[src/rtl/device_mux_6.sv]
// device_mux_6: CPU bus decoder/mux steering one master onto six slaves.
// Optional bus-error timeout enabled by macro DEVICE_MUX_BUS_TIMEOUT_EN.
//
// Ports:
//   clk, reset_n       clock, async active-low reset
//   as                 address strobe (bus cycle in progress)
//   master_addr        CPU byte address, bits [23:0] decoded
//   master_write       CPU write data, broadcast to all slaves
//   master_read        read data from the selected slave
//   master_uds/lds     upper/lower byte strobes from the CPU
//   master_ack         transfer acknowledge back to the CPU
//   slaveN_addr        slave-local address (24b for N=1, 8b otherwise)
//   slaveN_write       write data copy
//   slaveN_read        slave read data
//   slaveN_uds/lds     gated byte strobes
//   slaveN_ack         slave acknowledge
//
// Map: addr[23:16]!=IO_PAGE -> slave1 (memory);
//      IO_PAGE, addr[15:8]=00..04 -> slave2..6; 05..FF unmapped.
module device_mux_6 #(
  parameter logic [7:0] IO_PAGE        = 8'hFF,
  parameter int         TIMEOUT_CYCLES = 64
) (
  input  logic        clk,
  input  logic        reset_n,
  input  logic        as,
  input  logic [31:0] master_addr,
  input  logic [15:0] master_write,
  output logic [15:0] master_read,
  input  logic        master_uds,
  input  logic        master_lds,
  output logic        master_ack,

  output logic [23:0] slave1_addr,
  output logic [15:0] slave1_write,
  input  logic [15:0] slave1_read,
  output logic        slave1_uds,
  output logic        slave1_lds,
  input  logic        slave1_ack,

  output logic [7:0]  slave2_addr,
  output logic [15:0] slave2_write,
  input  logic [15:0] slave2_read,
  output logic        slave2_uds,
  output logic        slave2_lds,
  input  logic        slave2_ack,

  output logic [7:0]  slave3_addr,
  output logic [15:0] slave3_write,
  input  logic [15:0] slave3_read,
  output logic        slave3_uds,
  output logic        slave3_lds,
  input  logic        slave3_ack,

  output logic [7:0]  slave4_addr,
  output logic [15:0] slave4_write,
  input  logic [15:0] slave4_read,
  output logic        slave4_uds,
  output logic        slave4_lds,
  input  logic        slave4_ack,

  output logic [7:0]  slave5_addr,
  output logic [15:0] slave5_write,
  input  logic [15:0] slave5_read,
  output logic        slave5_uds,
  output logic        slave5_lds,
  input  logic        slave5_ack,

  output logic [7:0]  slave6_addr,
  output logic [15:0] slave6_write,
  input  logic [15:0] slave6_read,
  output logic        slave6_uds,
  output logic        slave6_lds,
  input  logic        slave6_ack
);

  localparam logic [7:0] TMO_LAST = 8'(TIMEOUT_CYCLES - 1);

  logic [7:0]  page;
  logic        in_io;
  logic [5:0]  sel;
  logic        bus_act;
  logic [5:0]  ack_vec;
  logic [5:0]  uds_vec;
  logic [5:0]  lds_vec;
  logic        sel_ack;
  logic [15:0] sel_rd;
  logic        tmo_hit;

  assign page  = master_addr[15:8];
  assign in_io = (master_addr[23:16] == IO_PAGE);

  // Reset forces the bus idle, so strobes/ack/data are gated by it too.
  assign bus_act = as & reset_n;

  always_comb begin
    sel = '0;
    unique case (1'b1)
      !in_io:                 sel[0] = 1'b1;
      in_io && page == 8'h00: sel[1] = 1'b1;
      in_io && page == 8'h01: sel[2] = 1'b1;
      in_io && page == 8'h02: sel[3] = 1'b1;
      in_io && page == 8'h03: sel[4] = 1'b1;
      in_io && page == 8'h04: sel[5] = 1'b1;
      default: ;
    endcase
  end

  assign ack_vec = {slave6_ack, slave5_ack, slave4_ack,
                    slave3_ack, slave2_ack, slave1_ack};

  assign uds_vec = {6{master_uds & bus_act}} & sel;
  assign lds_vec = {6{master_lds & bus_act}} & sel;

  assign sel_ack = bus_act & (|(sel & ack_vec));

  always_comb begin
    sel_rd = '0;
    unique case (1'b1)
      sel[0]:  sel_rd = slave1_read;
      sel[1]:  sel_rd = slave2_read;
      sel[2]:  sel_rd = slave3_read;
      sel[3]:  sel_rd = slave4_read;
      sel[4]:  sel_rd = slave5_read;
      sel[5]:  sel_rd = slave6_read;
      default: sel_rd = '0;
    endcase
  end

`ifdef DEVICE_MUX_BUS_TIMEOUT_EN
  logic [7:0] tmo_q;
  logic [7:0] tmo_d;

  // A real ack in the same cycle wins over the bus-error ack.
  assign tmo_hit = bus_act & ~sel_ack & (tmo_q == TMO_LAST);

  always_comb begin
    tmo_d = '0;
    if (bus_act && !master_ack)
      tmo_d = tmo_q + 8'd1;
  end

  always_ff @(posedge clk or negedge reset_n) begin
    if (!reset_n)
      tmo_q <= '0;
    else
      tmo_q <= tmo_d;
  end

  logic unused_tb;
  assign unused_tb = ^{master_addr[31:24]};
`else
  assign tmo_hit = 1'b0;

  logic unused_tb;
  assign unused_tb = ^{master_addr[31:24], clk, TMO_LAST};
`endif

  assign master_ack  = sel_ack | tmo_hit;

  always_comb begin
    master_read = '0;
    unique case (1'b1)
      sel_ack: master_read = sel_rd;
      tmo_hit: master_read = 16'hFFFF;
      default: master_read = '0;
    endcase
  end

  assign slave1_addr = master_addr[23:0];
  assign slave2_addr = master_addr[7:0];
  assign slave3_addr = master_addr[7:0];
  assign slave4_addr = master_addr[7:0];
  assign slave5_addr = master_addr[7:0];
  assign slave6_addr = master_addr[7:0];

  assign slave1_write = master_write;
  assign slave2_write = master_write;
  assign slave3_write = master_write;
  assign slave4_write = master_write;
  assign slave5_write = master_write;
  assign slave6_write = master_write;

  assign slave1_uds = uds_vec[0];
  assign slave2_uds = uds_vec[1];
  assign slave3_uds = uds_vec[2];
  assign slave4_uds = uds_vec[3];
  assign slave5_uds = uds_vec[4];
  assign slave6_uds = uds_vec[5];

  assign slave1_lds = lds_vec[0];
  assign slave2_lds = lds_vec[1];
  assign slave3_lds = lds_vec[2];
  assign slave4_lds = lds_vec[3];
  assign slave5_lds = lds_vec[4];
  assign slave6_lds = lds_vec[5];

endmodule

[config.mk]
export PLATFORM = ihp-sg13g2
export DESIGN_NAME = device_mux_6
export DESIGN_NICKNAME = d
export VERILOG_FILES = /design/src/rtl/device_mux_6.sv
export SDC_FILE = /design/constraint.sdc
export NUM_CORES = 1
export LEC_CHECK = 0
export BUFFER_PORTS_ARGS = -buffer_cell sg13g2_buf_1
export CAP_MARGIN = 5
export CORE_MARGIN = 20
export CORE_UTILIZATION = 33
export DETAILED_ROUTE_END_ITERATION = 12
export GPL_ROUTABILITY_DRIVEN = 0
export PLACE_DENSITY = 0.84
export SKIP_LAST_GASP = 1
export SYNTH_ARGS = -nofsm -noshare
export SYNTH_HDL_FRONTEND = slang
export SYNTH_SLANG_ARGS = --single-unit
export TNS_END_PERCENT = 1
[constraint.sdc]
create_clock -name vclk -period 1.75
set_clock_uncertainty 0.1 [all_clocks]
set_input_delay 0.2625 -clock vclk [all_inputs]
set_output_delay 0.2625 -clock vclk [all_outputs]
set_load 0.01 [all_outputs]
==> summary.txt, run 1 <==
Synth top area share = 35.8%
PnR worst setup slack = -0.0414 ns
Largest net degree at the start of global routing = 9
Biggest consumer = combinational logic
Synth Instances = 403
Fin area = 4050 sq um
Number of clock-tree buffers in the layout = 0
Worst hold path class = primary input to primary output
Drt first pass iters = 4
Worst setup SP type = primary input
Final Setup Violations = 10
Sequential power = 0 uW
Post-DRT Antenna Nets = 0
Net Switching = 100 uW
Synth top cells by count = 167 x buf_1, 68 x nor3_1, 65 x inv_1, 17 x a22oi_1, 16 x nor4_1
DP HPWL = 10700 um
RSZ-0062 raised after global routing = true
Critical path endpoint category = primary output
Worst EP arrival = 1.43 ns
Global-route wire length before repair = 17000 um
Area grow syn2layout = 19.6%
Final-report max-slew violation count = 0
Worst-Margin Slew = 0.241 ns
Leak Pwr = 376 nW
Filler instances = 693
Fin. Hold Viols = 0
Tapcells = 0
Initial antenna violation count = 0
# rows = 26
Worst VDD drop = 0.000518 V
FF+latch count = 0
Failing checks = setup timing
PortBufs = 167
Post-Place Cell Area = 3480 sq um
Initial drt markers = 159
Die Area = 20000 sq um
Syn Area/Cell = 8.41 sq um
Most frequent cell after synthesis = buf_1
Cell area power density = 44.3 nW/um^2
GRT overflow = 0
Sequential Power Share = 0%
Remaining DRCs = 0
Sequential area share after synthesis = 0%
Core box area = 9910 sq um
Max Cap Viol = 0
Post-Route WL = 12400 um
Post-synthesis instance area = 3390 sq um
Critical Setup Path Class = primary input to primary output
Vias per inst = 5.52
Peak Freq = 558 MHz
Fin crit share = 102%
Largest area contributor in the synthesized netlist = buf_1
Top cells by area, synth = buf_1 36%, nor3_1 18%, inv_1 10%
Wire length per cell = 28.5 um
GRT Total Usage = 7.58%
Crit path top cell by count = buf_1
Final Power = 179 uW
Nets = 590
DIE HEIGHT = 141 um
Max-fanout violation count = 0
P_int = 78.6 uW
Die W = 141 um
Register area = 0 sq um
P_comb = 179 uW
IO Count = 344
Synth warn = 0
Status = finished, violations left
Area occupied by multi-input gates = 2000 sq um
Unique masters post-synth = 24
Min cycle time layout = 1.79 ns
Share of cells above drive strength 1 = 22.6%
Worst hold slack = 0.425 ns
Diodes inserted = 0
CP Cell Sequence = buf_1 -> nor4_2 -> buf_1 -> nand4_1 -> buf_2 -> buf_4 -> nor3_1 -> nor4_2 -> a21oi_2 -> buf_1
Net Sw Frac = 56.0%
Crit path required time = 1.39 ns
Vias in the first global route = 2288
Total number of vias = 2390
Initial Util = 34.2%
Logic pwr share = 99.8%
Critical path's slowest cell = nor4_2
Syn nets = 558
Crit Path Max Fanout = 8
Worst relative slew slack = 90.4%
Max incr delay on CP = 0.21 ns
## area by class of cell
| cell class | instances | share of cell area (%) |
|---|---|---|
| multi-input combinational | 158 | 49.3 |
| inverter | 65 | 8.73 |
| timing repair buffer | 210 | 41.9 |
## power by group through the flow
stage,Combinational [mW],Clock [mW],Sequential (mW)
after global routing,0.198,0,0
after CTS,0.169,0,0
after detailed placement,0.167,0,0
after global placement,0.162,0,0
after floorplan,0.175,0,0
## through the flow
step	TNS (ns)	worst slack, ns	cells	utilization, %
2_1_floorplan	0	0.221	403	-
3_3_place_gp	-0.0352	-0.0214	426	35.1
3_5_place_dp	-0.333	-0.0432	426	35.1
4_1_cts	-0.0337	-0.0112	429	35.8
5_1_grt	-1.81	-0.149	433	40.9
6_report	-0.125	-0.0414	433	40.9
## placed cells by master, fill, tap and decap left out
| cell type | instances |
|---|---|
| nand3_1 | 3 |
| buf_1 | 177 |
| mux4_1 | 1 |
| a21oi_1 | 6 |
| nor4_1 | 5 |
| nand2b_1 | 3 |
| nor3_2 | 40 |
| nand2_1 | 5 |
| or2_1 | 1 |
| nand2_2 | 1 |
| nor4_2 | 12 |
| buf_4 | 8 |
| nor2_2 | 1 |
| buf_2 | 20 |
| and4_2 | 1 |
| a22oi_1 | 17 |
| and2_1 | 2 |
| a21oi_2 | 10 |
| nand4_1 | 5 |
| inv_1 | 65 |
| a21o_1 | 1 |
| nor2_1 | 14 |
| nor3_1 | 28 |
| and4_1 | 2 |
| buf_8 | 5 |
## layer usage
metal	global-route usage, %	vias to the layer above	wire (um)
Metal5	0	-	0
Metal3	11.4	101	5000
Metal1	-	1205	-
Metal2	19.9	1084	6890
Metal4	0.142	0	467
## critical path: cells and delay by family
kind                   cells  cell delay, ns
buffers and inverters      5            0.51
and+or+nand+nor            4            0.57
AOI/OAI and AO/OA          1            0.08
## cells by family (layout without fill, tap and decap cells)
| family | count (synthesis) | count (layout) | synth area share (%) |
|---|---|---|---|
| compound gates | 34 | 34 | 11.7 |
| mux | 1 | 1 | 1.12 |
| simple gates | 123 | 123 | 34.0 |
| buf+inv | 245 | 275 | 53.2 |
## worst paths after layout
| path | cells after the start | slack, ns | to | start |
|---|---|---|---|---|
| hold / removal | 0 | 0.43 | slave5_addr[0] | master_addr[0] |
| setup / recovery | 10 | -0.04 | master_read[5] | master_addr[15] |
## timing repair
item | in CTS | in global routing
gates resized for setup | 10 | 74
setup endpoints to repair | 14 | 16
setup buffers | 3 | 6
pin swaps | 3 | 12
hold buffers | 0 | 0
No activity file was read; power rests on OpenSTA's default activity.
==> run 2, diff against run 1 <==
==> constraint.sdc (replaced) <==
create_clock -name vclk -period 1.75
set_clock_uncertainty 0.1 [all_clocks]
set_input_delay 0.2625 -clock vclk [all_inputs]
set_output_delay 0.2625 -clock vclk [all_outputs]
set_load 0.05 [all_outputs]
==> summary.txt, run 2 (same netlist as run 1, synthesis figures left out) <==
Min cycle time layout = 1.75 ns
Global routing's busiest layer = Metal2
Worst hold slack = 0.425 ns
Filler instances = 634
Post-Route WL = 13100 um
Worst EP arrival = 1.39 ns
P_int = 105 uW
RSZ-0062 raised after global routing = true
Post-DRT Antenna Nets = 0
GRT Metal4 Usage = 0.214%
P_comb = 258 uW
Final-report max-slew violation count = 0
Nets = 601
Largest net degree at the start of global routing = 9
Initial Util = 34.2%
Die W = 141 um
Drt first pass iters = 4
Post-Place Cells = 435
Fin. Hold Viols = 0
Setup_tns = 0 ns
Remaining DRCs = 0
Max-fanout violation count = 0
Sequential Power Share = 0%
Vias per inst = 5.63
DP HPWL = 11100 um
Core box area = 9910 sq um
Final Power = 258 uW
Critical path endpoint category = primary output
FF+latch count = 0
Net Sw Frac = 59.3%
Layout Cells excl Fill = 444
Global-route wire length before repair = 17700 um
Critical Setup Path Class = primary input to primary output
Worst-Margin Slew = 0.236 ns
Worst relative slew slack = 90.6%
Initial drt markers = 151
PortBufs = 167
Logic pwr share = 99.9%
Cell area power density = 55.5 nW/um^2
Worst VDD drop = 0.000535 V
Max Cap Viol = 0
Metal3 GRT Util = 11.3%
DIE HEIGHT = 141 um
Crit Path Max Fanout = 8
Peak Freq = 572 MHz
Share of cells above drive strength 1 = 29.3%
Crit path required time = 1.39 ns
Area occupied by multi-input gates = 2050 sq um
Biggest consumer = combinational logic
WL Metal4 = 526 um
Diodes inserted = 0
Area grow syn2layout = 37.3%
Most frequent cells in the layout = 165 x buf_1, 65 x inv_1, 42 x nor3_2
Number of clock-tree buffers in the layout = 0
Die Area = 20000 sq um
Sequential power = 0 uW
Total number of vias = 2500
IO Count = 344
Grt Metal2 use = 21.3%
Leak Pwr = 360 nW
Vias in the first global route = 2385
Most common cell after layout, fill and taps aside = buf_1
GRT overflow = 0
CTS Hold Bufs = 0
DRT Metal2 WL = 7430 um
Worst setup SP type = primary input
Fin crit share = 100%
# rows = 26
Register area = 0 sq um
Wire length per cell = 29.5 um
Status = complete, no violations
Metal3 WL post-DR = 5150 um
Tapcells = 0
Initial antenna violation count = 0
Worst hold path class = primary input to primary output
Net Switching = 153 uW
GRT Total Usage = 7.89%
Final Setup Violations = 0
-- run 2: cell types whose count changed in the layout (fill, tap and decap cells not counted), sizes merged --
cell	delta
buf	+11
-- run 2: layer usage --
metal	part of all wire, %	vias up
Metal2	57	1176
Metal5	0	-
Metal1	-	1229
Metal4	4.0	0
Metal3	39	95
-- run 2: critical path, stage by stage --
cell	delay, ns
buf_2	0.06
nor4_2	0.22
nand4_1	0.17
buf_4	0.15
buf_16	0.10
buf_8	0.08
nor3_2	0.10
nor4_2	0.07
a21oi_2	0.08
buf_8	0.10
-- run 2: worst paths after layout --
check | start | end | slack, ns | depth (start not counted)
worst max-delay path | master_addr[12] | master_read[4] | 0.0008 | 10
worst min-delay path | master_addr[1] | slave6_addr[1] | 0.43 | 0
-- run 2: power groups by stage --
stage / Combinational (mW) / Sequential, mW / Clock [mW]
after CTS: 0.241 / 0 / 0
after floorplan: 0.458 / 0 / 0
after global routing: 0.276 / 0 / 0
after global placement: 0.232 / 0 / 0
after detailed placement: 0.240 / 0 / 0
-- run 2: repair_timing --
item                       in CTS  in global routing
pin swaps                       6                 18
setup buffers                   2                  8
setup endpoints to repair      16                 20
resized for setup               4                 90
-- run 2: stage by stage --
stage               cell area, sq um  util, %  setup WS (ns)
floorplan                       3390        -        -0.0125
global placement                3920     39.6        0.00949
detailed placement              3920     39.6        -0.0885
CTS                             3960     39.9        -0.0234
global route                    4650     47.0        -0.0589
finish                          4650     47.0       0.000823
-- run 2: layout make-up --
cell class / count / share of cell area [%]
inverters: 65 / 7.60
multi-input cells: 158 / 44.1
repair buffers: 221 / 48.3
==> run 3, diff against run 2 <==
Settings changed: CORE_MARGIN 20 to unset.
==> summary.txt, run 3 (same netlist as run 1, synthesis figures left out) <==
Nets = 598
Critical path's slowest cell = nor4_2
Min cycle time layout = 1.81 ns
Worst relative slew slack = 90.6%
Max incr delay on CP = 0.22 ns
Die W = 136 um
Peak Freq = 553 MHz
Final-report max-slew violation count = 0
P_int = 107 uW
FF+latch count = 0
Fin crit share = 103%
Layout Cells excl Fill = 441
P_comb = 254 uW
# rows = 26
Post-Place Cells = 435
Wire length per cell = 28.2 um
Vias per inst = 5.61
Sequential power = 0 uW
Global-route wire length before repair = 17100 um
Worst path depth = 11
CP Cell Sequence = buf_16 -> nor4_2 -> buf_1 -> nand4_1 -> buf_4 -> nor2_2 -> buf_8 -> buf_16 -> a22oi_1 -> a21oi_2 -> buf_8
Logic pwr share = 99.9%
Crit Path Max Fanout = 7
Delay-heaviest family, CP = buffers and inverters
WL Metal4 = 691 um
Biggest consumer = combinational logic
DIE HEIGHT = 136 um
Fin. Hold Viols = 0
Worst setup path end = master_read[12]
Util after Layout = 44.9%
CTS Hold Bufs = 0
Diodes inserted = 0
Status = finished, violations left
Largest net degree at the start of global routing = 9
Sequential Power Share = 0%
RSZ-0062 raised after global routing = true
Initial drt markers = 131
Worst-Margin Slew = 0.235 ns
Critical Setup Path Class = primary input to primary output
Initial antenna violation count = 0
Max-fanout violation count = 0
PortBufs = 167
PnR worst setup slack = -0.0588 ns
Metal3 WL post-DR = 5080 um
Drt first pass iters = 4
Total number of vias = 2472
Die Area = 18600 sq um
Leak Pwr = 369 nW
Initial Util = 34.2%
Number of clock-tree buffers in the layout = 0
Worst EP arrival = 1.45 ns
Failing checks = setup timing
Share of cells above drive strength 1 = 22.0%
Net Switching = 146 uW
Max Cap Viol = 0
Post-DRT Antenna Nets = 0
Most frequent cells in the layout = 166 x buf_1, 65 x inv_1, 51 x nor3_1
Final Setup Violations = 16
Most common cell after layout, fill and taps aside = buf_1
Critical path endpoint category = primary output
Area occupied by multi-input gates = 1810 sq um
Core box area = 9910 sq um
Cell area power density = 57.1 nW/um^2
GRT overflow = 0
DRT Metal2 WL = 6670 um
Post-Route WL = 12400 um
CP bufs+invs = 6
Tapcells = 0
IO Count = 344
Crit path required time = 1.39 ns
Filler instances = 667
Area grow syn2layout = 31.2%
Net Sw Frac = 57.5%
Worst VDD drop = 0.000969 V
Register area = 0 sq um
Crit path from = master_addr[15]
GRT Total Usage = 8.17%
DP HPWL = 10600 um
Vias in the first global route = 2474
Worst hold path class = primary input to primary output
Worst setup SP type = primary input
Remaining DRCs = 0
## run 3: changes by cell type in the layout (fill, tap and decap cells not counted), sizes merged
cell	delta
buf	-3
## run 3: per-layer routing
metal | up-vias | track usage, % | part of all wire [%]
Metal5 | - | 0 | 0
Metal3 | 115 | 12.4 | 41
Metal2 | 1136 | 20.7 | 54
Metal4 | 0 | 0.586 | 5.6
Metal1 | 1221 | - | -
## run 3: how the worst min path moves through the flow
stage | slack (ns) | endpoint | from | cells after the start
after floorplan | 0.58 | slave1_addr[0] | master_addr[0] | 1
after CTS | 0.43 | slave3_write[3] | master_write[3] | 0
final | 0.43 | slave2_write[13] | master_write[13] | 0
after global routing | 0.43 | slave6_write[12] | master_write[12] | 0
after detailed placement | 0.43 | slave3_write[3] | master_write[3] | 0
after global placement | 0.43 | slave3_write[3] | master_write[3] | 0
## run 3: cell type report
type               count  area share (%)
multi-input cells    158            40.8
repair buffers       218            51.2
inverters             65            7.96
## run 3: power groups by stage
stage	Sequential, mW	Clock, mW	Combinational [mW]
after detailed placement	0	0	0.237
after floorplan	0	0	0.458
after CTS	0	0	0.240
after global placement	0	0	0.231
after global routing	0	0	0.272
## run 3: timing repair
action / 4_1_cts / 5_1_grt
gates cloned: 0 / 0
setup buffers: 4 / 2
resized for setup: 9 / 41
pin swaps: 7 / 12
setup endpoints to repair: 17 / 16
## run 3: stage by stage
step | power [mW] | worst slack [ns] | instance area (sq um) | setup TNS, ns | hold slack [ns]
6_report | 0.254 | -0.0588 | 4450 | -0.421 | 0.425
3_3_place_gp | 0.231 | -0.0225 | 3980 | -0.174 | 0.426
3_5_place_dp | 0.237 | -0.0981 | 3980 | -1.24 | 0.426
2_1_floorplan | 0.458 | -0.0125 | 3390 | -0.0623 | 0.584
4_1_cts | 0.240 | -0.0228 | 4090 | -0.0867 | 0.426
5_1_grt | 0.272 | -0.132 | 4450 | -1.77 | 0.426
